## config.mk

```make
export PLATFORM = asap7
export DESIGN_NAME = uart_tx_flat
export DESIGN_NICKNAME = d
export VERILOG_FILES = /design/src/rtl/uart_tx_pkg.sv /design/src/rtl/uart_tx_if.sv /design/src/rtl/uart_tx_baud_gen.sv /design/src/rtl/uart_tx.sv /design/src/flat_wrapper.sv
export SDC_FILE = /design/constraint.sdc
export NUM_CORES = 1
export LEC_CHECK = 0
export ABC_AREA = 1
export BUFFER_PORTS_ARGS = -buffer_cell BUFx2_ASAP7_75t_R
export CORE_MARGIN = 1
export CORE_UTILIZATION = 56
export CORNER = TC
export CTS_BUF_LIST = BUFx8_ASAP7_75t_R
export CTS_CLUSTER_SIZE = 10
export DETAILED_ROUTE_END_ITERATION = 12
export GPL_ROUTABILITY_DRIVEN = 0
export PLACE_DENSITY = 0.8
export SLEW_MARGIN = 20
export SYNTH_ARGS = -nofsm -noshare
export SYNTH_HDL_FRONTEND = slang
export SYNTH_SLANG_ARGS = --single-unit
```

## constraint.sdc

```tcl
# times in ps, capacitances in fF
create_clock -name i_clock -period 240 [get_ports i_clock]
set_input_delay 48 -clock i_clock [delete_from_list [all_inputs] [get_ports i_clock]]
set_output_delay 48 -clock i_clock [all_outputs]
set_load 5 [all_outputs]
```

## src/rtl/uart_tx_pkg.sv

```systemverilog
// Shared UART definitions: FSM state encoding, frame defaults and the
// baud-divisor helper used by both the transmitter and the receiver.
package uart_tx_pkg;

    localparam int NB_DATA_DEF = 8;
    localparam int SB_TICK_DEF = 16;

    typedef enum logic [2:0] {
        ST_IDLE  = 3'd0,
        ST_START = 3'd1,
        ST_DATA  = 3'd2,
        ST_STOP  = 3'd3,
        ST_GAP   = 3'd4
    } tx_state_e;

    // Clocks per baud tick; clamped so a too-fast baud still yields a legal divider.
    function automatic int calc_dvsr(input int clk_freq, input int baud_rate, input int sb_tick);
        int dvsr;
        dvsr = clk_freq / (baud_rate * sb_tick);
        if (dvsr < 1) begin
            dvsr = 1;
        end else begin
            dvsr = dvsr;
        end
        return dvsr;
    endfunction

endpackage

```

## src/rtl/uart_tx_if.sv

```systemverilog
// Byte-level handshake between the debug unit (master) and the UART transmitter (slave).
interface uart_tx_if
    import uart_tx_pkg::*;
#(
    parameter int NB_DATA = NB_DATA_DEF
);
    logic               tx_start;
    logic [NB_DATA-1:0] tx_data;
    logic               tx;
    logic               tx_done;
    logic               tx_busy;

    modport master (
        output tx_start,
        output tx_data,
        input  tx,
        input  tx_done,
        input  tx_busy
    );

    modport slave (
        input  tx_start,
        input  tx_data,
        output tx,
        output tx_done,
        output tx_busy
    );
endinterface

```

## src/rtl/uart_tx_baud_gen.sv

```systemverilog
// Baud tick generator: one-clock tick every DVSR clocks, restartable so that
// a new frame always begins on a full tick period.
module uart_tx_baud_gen #(
    parameter int DVSR = 1
) (
    input  logic i_clock,
    input  logic i_reset,
    input  logic i_clear,
    output logic o_tick
);
    localparam int            CW   = (DVSR > 1) ? $clog2(DVSR) : 1;
    localparam logic [CW-1:0] LAST = CW'(DVSR - 1);

    logic [CW-1:0] cnt_q;
    logic [CW-1:0] cnt_d;

    // Next divider count: wrap at LAST or restart on clear.
    always_comb begin
        cnt_d = cnt_q;
        if (i_clear || (cnt_q == LAST)) begin
            cnt_d = '0;
        end else begin
            cnt_d = cnt_q + CW'(1);
        end
    end

    // Divider register.
    always_ff @(posedge i_clock) begin
        if (i_reset) begin
            cnt_q <= '0;
        end else begin
            cnt_q <= cnt_d;
        end
    end

    assign o_tick = (cnt_q == LAST);
endmodule

```

## src/rtl/uart_tx.sv

```systemverilog
// 8N1 LSB-first UART transmitter with a post-frame guard gap so the producer
// has time to update its data after seeing the done pulse.
module uart_tx
    import uart_tx_pkg::*;
#(
    parameter int NB_DATA    = NB_DATA_DEF,
    parameter int SB_TICK    = SB_TICK_DEF,
    parameter int CLK_FREQ   = 50_000_000,
    parameter int BAUD_RATE  = 19200,
    parameter int GAP_CYCLES = 2
) (
    input  logic     i_clock,
    input  logic     i_reset,
    uart_tx_if.slave bus
);
    localparam int DVSR = calc_dvsr(CLK_FREQ, BAUD_RATE, SB_TICK);
    localparam int SW   = (SB_TICK > 1) ? $clog2(SB_TICK) : 1;
    localparam int NW   = (NB_DATA > 1) ? $clog2(NB_DATA) : 1;
    localparam int GW   = (GAP_CYCLES > 1) ? $clog2(GAP_CYCLES) : 1;

    localparam logic [SW-1:0] S_LAST   = SW'(SB_TICK - 1);
    localparam logic [NW-1:0] N_LAST   = NW'(NB_DATA - 1);
    localparam logic [GW-1:0] GAP_LAST = GW'(GAP_CYCLES - 1);

    tx_state_e          state_q, state_d;
    logic [NB_DATA-1:0] shreg_q, shreg_d;
    logic [SW-1:0]      s_q, s_d;
    logic [NW-1:0]      n_q, n_d;
    logic [GW-1:0]      gap_q, gap_d;
    logic               tx_q, tx_d;
    logic               done_q, done_d;
    logic               busy_q, busy_d;
    logic               accept_s;
    logic               tick_s;

    assign accept_s = (state_q == ST_IDLE) && bus.tx_start;

    uart_tx_baud_gen #(
        .DVSR (DVSR)
    ) u_baud (
        .i_clock (i_clock),
        .i_reset (i_reset),
        .i_clear (accept_s),
        .o_tick  (tick_s)
    );

    // Next-state and datapath logic; outputs are derived from the next state so they register cleanly.
    always_comb begin
        state_d = state_q;
        shreg_d = shreg_q;
        s_d     = s_q;
        n_d     = n_q;
        gap_d   = gap_q;
        done_d  = 1'b0;

        case (state_q)
            ST_IDLE: begin
                if (bus.tx_start) begin
                    shreg_d = bus.tx_data;
                    s_d     = '0;
                    n_d     = '0;
                    state_d = ST_START;
                end else begin
                    state_d = ST_IDLE;
                end
            end
            ST_START: begin
                if (tick_s) begin
                    if (s_q == S_LAST) begin
                        s_d     = '0;
                        n_d     = '0;
                        state_d = ST_DATA;
                    end else begin
                        s_d = s_q + SW'(1);
                    end
                end else begin
                    s_d = s_q;
                end
            end
            ST_DATA: begin
                if (tick_s) begin
                    if (s_q == S_LAST) begin
                        s_d     = '0;
                        shreg_d = {1'b0, shreg_q[NB_DATA-1:1]};
                        if (n_q == N_LAST) begin
                            state_d = ST_STOP;
                        end else begin
                            n_d = n_q + NW'(1);
                        end
                    end else begin
                        s_d = s_q + SW'(1);
                    end
                end else begin
                    s_d = s_q;
                end
            end
            ST_STOP: begin
                if (tick_s) begin
                    if (s_q == S_LAST) begin
                        s_d     = '0;
                        gap_d   = '0;
                        done_d  = 1'b1;
                        state_d = (GAP_CYCLES == 0) ? ST_IDLE : ST_GAP;
                    end else begin
                        s_d = s_q + SW'(1);
                    end
                end else begin
                    s_d = s_q;
                end
            end
            ST_GAP: begin
                if (gap_q == GAP_LAST) begin
                    gap_d   = '0;
                    state_d = ST_IDLE;
                end else begin
                    gap_d = gap_q + GW'(1);
                end
            end
            default: begin
                state_d = ST_IDLE;
            end
        endcase

        case (state_d)
            ST_START: tx_d = 1'b0;
            ST_DATA:  tx_d = shreg_d[0];
            default:  tx_d = 1'b1;
        endcase

        busy_d = (state_d != ST_IDLE);
    end

    // FSM, datapath and output registers.
    always_ff @(posedge i_clock) begin
        if (i_reset) begin
            state_q <= ST_IDLE;
            shreg_q <= '0;
            s_q     <= '0;
            n_q     <= '0;
            gap_q   <= '0;
            tx_q    <= 1'b1;
            done_q  <= 1'b0;
            busy_q  <= 1'b0;
        end else begin
            state_q <= state_d;
            shreg_q <= shreg_d;
            s_q     <= s_d;
            n_q     <= n_d;
            gap_q   <= gap_d;
            tx_q    <= tx_d;
            done_q  <= done_d;
            busy_q  <= busy_d;
        end
    end

    assign bus.tx      = tx_q;
    assign bus.tx_done = done_q;
    assign bus.tx_busy = busy_q;
endmodule

```

## src/flat_wrapper.sv

```systemverilog
// flat-port wrapper written by rule: the top's interface ports become plain ports
module uart_tx_flat import uart_tx_pkg::*;
#(
    parameter int NB_DATA    = NB_DATA_DEF,
    parameter int SB_TICK    = SB_TICK_DEF,
    parameter int CLK_FREQ   = 50_000_000,
    parameter int BAUD_RATE  = 19200,
    parameter int GAP_CYCLES = 2
)
  (i_clock, i_reset, bus_tx_start, bus_tx_data, bus_tx, bus_tx_done, bus_tx_busy);
  uart_tx_if #(.NB_DATA(NB_DATA)) bus_i ();
  input  logic i_clock;
  input  logic i_reset;
  input wire logic [$bits(bus_i.tx_start)-1:0] bus_tx_start;
  input wire logic [$bits(bus_i.tx_data)-1:0] bus_tx_data;
  output wire logic [$bits(bus_i.tx)-1:0] bus_tx;
  output wire logic [$bits(bus_i.tx_done)-1:0] bus_tx_done;
  output wire logic [$bits(bus_i.tx_busy)-1:0] bus_tx_busy;
  assign bus_i.tx_start = bus_tx_start;
  assign bus_i.tx_data = bus_tx_data;
  assign bus_tx = bus_i.tx;
  assign bus_tx_done = bus_i.tx_done;
  assign bus_tx_busy = bus_i.tx_busy;
  uart_tx #(.NB_DATA(NB_DATA), .SB_TICK(SB_TICK), .CLK_FREQ(CLK_FREQ), .BAUD_RATE(BAUD_RATE), .GAP_CYCLES(GAP_CYCLES)) u_core (.i_clock(i_clock), .i_reset(i_reset), .bus(bus_i));
endmodule
```

# Word level (Yosys, flattened, before mapping)
# Index checks and enable logic that the tools add are counted.
# W data, S select, Z words.
[classes] n_addsub=4 n_eq_ne=18 muxes=31 bitwise_logic=2 n_reduce_logical=15
[op_table] operator="$mux W3" count=14
[op_table] operator="$mux W8" count=3
[op_table] operator="$pmux W8 S2" count=1
[op_table] operator="$pmux W3 S5" count=1
[op_table] operator="$ne A2 B1 Y1 const B" count=7
[op_table] operator="$mux W4" count=3
[op_table] operator="$eq A3 B2 Y1 const B" count=3
[op_table] operator="$pmux W3 S3" count=1
[op_table] operator="$add A8 B1 Y8 const B" count=1
[op_table] operator="$eq A8 B8 Y1 const B" count=1
[op_table] operator="$pmux W4 S2" count=1
[op_table] operator="$reduce_and A7 Y1" count=1
[op_table] operator="$eq A3 B1 Y1 const B" count=2
[op_table] operator="$eq A3 B3 Y1 const B" count=2
[op_table] operator="$reduce_and A3 Y1" count=2
[op_table] operator="$reduce_bool A2 Y1" count=3
[op_table] operator="$reduce_bool A3 Y1" count=2
[op_table] operator="$reduce_or A3 Y1" count=2
[op_table] operator="$mux W1" count=5
[op_table] operator="$add A4 B1 Y4 const B" count=1
[op_table] operator="$eq A4 B4 Y1 const B" count=1
[op_table] operator="$ne A2 B2 Y1 const B" count=2
[op_table] operator="$pmux W1 S2" count=2
[op_table] operator="$reduce_and A4 Y1" count=1
[op_table] operator="other kinds (7)" count=8
[totals] ff_bits=30 input_bits=11 out_inout_bits=3 wordCells=80

# Depth between registers and ports, before layout
[depth] word_depth=7 depth_mapped=10 ltp_nobuf=9

# Modules after synthesis
# From an unflattened synthesis, not the netlist that was laid out.
[unflattened] hier_cells=209 area_unflattened_um2=26.302
[modules_own_cells] mod="uart_tx" n_inst=1 cells_per_inst=156 area_per_inst_um2=19.858 seq_area_each_um2=6.415
[modules_own_cells] mod="uart_tx_baud_gen" n_inst=1 cells_per_inst=53 area_per_inst_um2=6.444 seq_area_each_um2=2.333

# Least setup slack after synthesis
# Ideal clock, no wire load.
[synth_path] path_type="register to register" from="reg u_core.state_q[0]" to="reg u_core.tx_q, in the netlist u_core.bus.tx" arrival_ps=232.7 setup_slack_ps=-14.2 stages_incl_launch_ff=10 n_path_buf=1 path_cell_list="DFFHQNx1 -> NAND2x2 -> NOR2x2 -> AND2x4 -> BUFx12f -> AOI21x1 -> NAND2x2 -> INVx1 -> AOI21x1 -> OAI21x1"
[synth_via] elab_chain_len=6 word_cells_on_any_way=18
[synth_rtl] element="start, declared" line="uart_tx.sv:25" source="tx_state_e state_q, state_d;"
[synth_rtl] element="start signal, assigned" line="uart_tx.sv:145" source="state_q <= state_d;"
[synth_rtl] element="$mux W3" line="uart_tx.sv:85" source="if (n_q == N_LAST) begin"
[synth_rtl] element="$mux W3" line="uart_tx.sv:82" source="if (s_q == S_LAST) begin"
[synth_rtl] element="$mux W3" line="uart_tx.sv:81" source="if (tick_s) begin"
[synth_rtl] element="$pmux W3 S5" line="uart_tx.sv:56" source="case (state_q)"
[synth_rtl] element="$eq A3 B2 Y1 / $eq A3 B1 Y1 (equally long branches)" line="uart_tx.sv:124" source="case (state_d)"
[synth_rtl] element="$pmux W1 S2 (*)" line="uart_tx.sv:124"
[synth_rtl] element="end signal, assigned" line="uart_tx.sv:150" source="tx_q <= tx_d;"
[synth_rtl] element="end, declared" line="uart_tx.sv:30" source="logic tx_q, tx_d;"
# Mark *: on every way between the ends. The rest lies on a longest branch, timed or not.
# A chain may end at the register's enable or synchronous reset.

# Worst setup path in the final report
[layout_path] from="reg u_core.state_q[1]" to="reg u_core.u_baud.cnt_q[3]"
[layout_via] elab_chain_len=4
[layout_rtl] element="$logic_not A3 Y1" line="uart_tx.sv:36" source="assign accept_s = (state_q == ST_IDLE) && bus.tx_start;"
[layout_rtl] element="$logic_and A1 B1 Y1" line="uart_tx.sv:36"
[layout_rtl] element="$logic_or A1 B1 Y1" line="uart_tx_baud_gen.sv:20" source="if (i_clear || (cnt_q == LAST)) begin"
[layout_rtl] element="$reduce_or A2 Y1 (no source line)"
[layout_rtl] element="end signal, assigned" line="uart_tx_baud_gen.sv:32" source="cnt_q <= cnt_d;"
[layout_rtl] element="end, declared" line="uart_tx_baud_gen.sv:14" source="logic [CW-1:0] cnt_q;"
# No other way between the ends.

==> results by group <==
Run status
  – Status: finished clean

Clocking
  – Clock latency on the worst-skew pair: about 47 ps
  – CTS clk-pin slew, worst paths: approximately 15 ps
  – Clk buf depth: 2
  – # H-tree levels: 2
  – # clock sinks: 30
  – CTS Hold Bufs: 0
  – CTS tree: built
  – Clk root buf: BUFx8
  – CTS buffer count: 5

Floorplan
  – Initial core utilization: 56.9%
  – Cell row count: 25
  – Io pins: 14
  – Die Width: 8.83 um
  – DIE HEIGHT: 8.83 um
  – Core area: 45.9 sq um
  – Full die area: 78.0 sq um

Yosys
  – Sequential area share after synthesis: 33.5%
  – Ys Warns: 1
  – Top cells by area, synth: DFFHQNx1 33%, AOI21x1 8.0%, NAND2x1 7.4%
  – Net count after synthesis: 221
  – Top cell type's share of synthesized area: 33.5%
  – Synthesized flop and latch total: 30
  – Synth cell types: 30
  – Synthesized area: 26.1 sq um
  – Synth area leader: DFFHQNx1
  – Post-synthesis cell count: 210
  – Avg Synthesized Cell Area: 0.124 sq um

STA
  – Clock Skew: between 2 and 3 ps
  – Hold Vio Cnt, Final: 0
  – Max Clk Rate: 4.23 GHz
  – Final setup fails: 0
  – Slew margin rel.: 82.8%
  – Worst slew pin tran: between 50 and 60 ps
  – Crit share post-route: 98.6%
  – Final min period: about 240 ps
  – RSZ-0062 raised after global routing: true
  – Slew Viols, Final: 0

Worst setup path
  – Crit Path Max Fanout: 4
  – CP startpoint: u_core.state_q[1]$_SDFF_PP0_
  – Crit path kind: flip-flop to flip-flop
  – Reg-to-reg startpoint: u_core.state_q[1]$_SDFF_PP0_
  – CP arrival: between 200 and 300 ps
  – CP startpoint kind: flip-flop
  – WP data required: 275 ps
  – Reg2reg setup slack: 3 ps
  – R2R cell count: 6
  – CP Capture Type: flip-flop
  – Critical R2R Capture: u_core.u_baud.cnt_q[3]$_SDFF_PP0_

Global routing
  – Vias in the first global route: between 1500 and 2000
  – First-pass GRT wire length: 634 um
  – Tot GR Track Use: between 6 and 7%
  – Largest net degree at the start of global routing: 18
  – Total gr overflow: 0

Placed design
  – DP Area: 30.1 sq um
  – Post-Place Cells: 291
  – Count of input and output buffers: 13
  – DP Wirelength: 292 um

Detailed routing
  – Routed Wire Length: 381 um
  – Post-route DRC: 0
  – Antenna viol nets, final: 0
  – Total number of vias: 1705
  – Initial DRT Pass Iterations: 2
  – Drt wl/cell: 1.25 um
  – DR vias/cell: 5.59
  – DRT iter0 DRCs: 17

Cells and area
  – Area grow syn2layout: 22.0%
  – Fin nets: 265
  – Final std cells w/o fill: 305
  – Area occupied by multi-input gates: around 15 sq um
  – Final instance area: 31.9 sq um
  – Ratio of cells with drive above 1 in the final layout: 36.5%
  – Post-layout util: 69.4%
  – Fill count: 234
  – Leading cell types in the layout, fill and taps excluded: 29 x INVx1, 29 x DFFHQNx1, 28 x BUFx3
  – # diodes: 0
  – FF/Latch Area: 8.76 sq um

Min path
  – Hold Startpoint: bus_tx_data[7]
  – WHS Path Cells: 3
  – Worst hold endpoint: u_core.shreg_q[7]$_SDFFE_PP0P_
  – Hold Crit Class: primary input to flip-flop

Power and ir drop
  – Static Leak: 29.9 nW
  – Peak supply drop: 3980 uV
  – Total Power: 0.357 mW
  – Pwr dens: 11200 nW/um^2

Run
  – Maxcap violations: 0
## registers in the layout, indices dropped and copies added (netlist names)
name / flops
u_core.bus.tx: 1
u_core.u_baud.cnt_q: 8
u_core.gap_q: 1
u_core.shreg_q: 8
u_core.n_q: 3
u_core.state_q: 3
u_core.s_q: 4
u_core.bus.tx_busy: 1
u_core.bus.tx_done: 1
## worst max-delay path: stages (launching register included)
cell and delay (ps):
DFFHQNx1 69, NAND2x2 27, NOR2x2 18, AND2x4 24, OR3x2 40, INVx2 16
AND3x2 29
## layer usage
layer,wire length (um),track usage [%],vias to the layer above
M7,0,0,-
M3,182,12.1,43
M6,0,0,0
M4,20,2.18,18
M1,-,-,757
M5,16,2.79,0
M2,162,14.1,887
## worst max path at each step
stage | cells after the start | slack (ps) | end
after floorplan | 6 | -6 | u_core.u_baud.cnt_q[1]$_SDFF_PP0_
after global placement | 7 | -6 | u_core.u_baud.cnt_q[3]$_SDFF_PP0_
after detailed placement | 7 | -5 | u_core.u_baud.cnt_q[2]$_SDFF_PP0_
after CTS | 6 | 2 | u_core.u_baud.cnt_q[1]$_SDFF_PP0_
after global routing | 8 | -5 | u_core.shreg_q[5]$_SDFFE_PP0P_
final | 6 | 3 | u_core.u_baud.cnt_q[3]$_SDFF_PP0_
## final cells by class
cell class | instances | area share, %
tap | 50 | 4.57
clock buffer | 6 | 3.29
inverter | 37 | 5.44
clock inverter | 2 | 0.457
timing repair buffer | 43 | 11.6
multi-input combinational | 137 | 47.2
sequential | 30 | 27.5
## power breakdown
part	internal (mW)	total, mW	switching (mW)
registers	0.155	0.158	0.00303
logic	0.0228	0.0547	0.0319
clock network	0.0876	0.144	0.0563
total	0.266	0.357	0.0912
## cells in the mapped netlist
master     n
AND2x4     2
AND3x1     6
AOI221x1   1
OR3x1      3
BUFx6f     2
AND3x2     5
AOI22x1    7
AND4x1     1
NAND2x2    3
NOR3x1     2
AND2x2    10
NAND2x1   22
AND3x4     1
OA21x2     6
NAND3x1    7
NOR2x1    22
DFFHQNx1  30
AO21x1     6
NOR2x2     2
OAI21x1    9
BUFx12f    1
XOR2x1     1
AOI211x1   1
OR3x2      1
INVx1     33
AOI21x1   18
BUFx2      2
BUFx3      1
INVx2      4
XOR2x2     1
## logic make-up after synthesis
kind of cell              synth area share (%)
buffers and inverters                     9.43
AOI/OAI and AO/OA                         21.8
and+or+nand+nor                           34.0
xor gates and xnor gates                  1.28
DFF                                       33.5
## through the flow
stage,hold WS (ps),worst slack [ps],TNS (ps)
3_5_place_dp,67.2,-4.52,-19.7
4_1_cts,23.3,1.57,0
5_1_grt,23.7,-5.17,-40.5
3_3_place_gp,64.9,-5.75,-27.0
2_1_floorplan,54.9,-6.06,-65.3
6_report,23.9,3.34,0
## repair_timing
item                                    4_1_cts  5_1_grt
resized for setup                             1        1
pin swaps                                     0        6
setup buffers                                 0        6
endpoints found under the setup margin        2       18
Power figures use the tool's default switching activity.
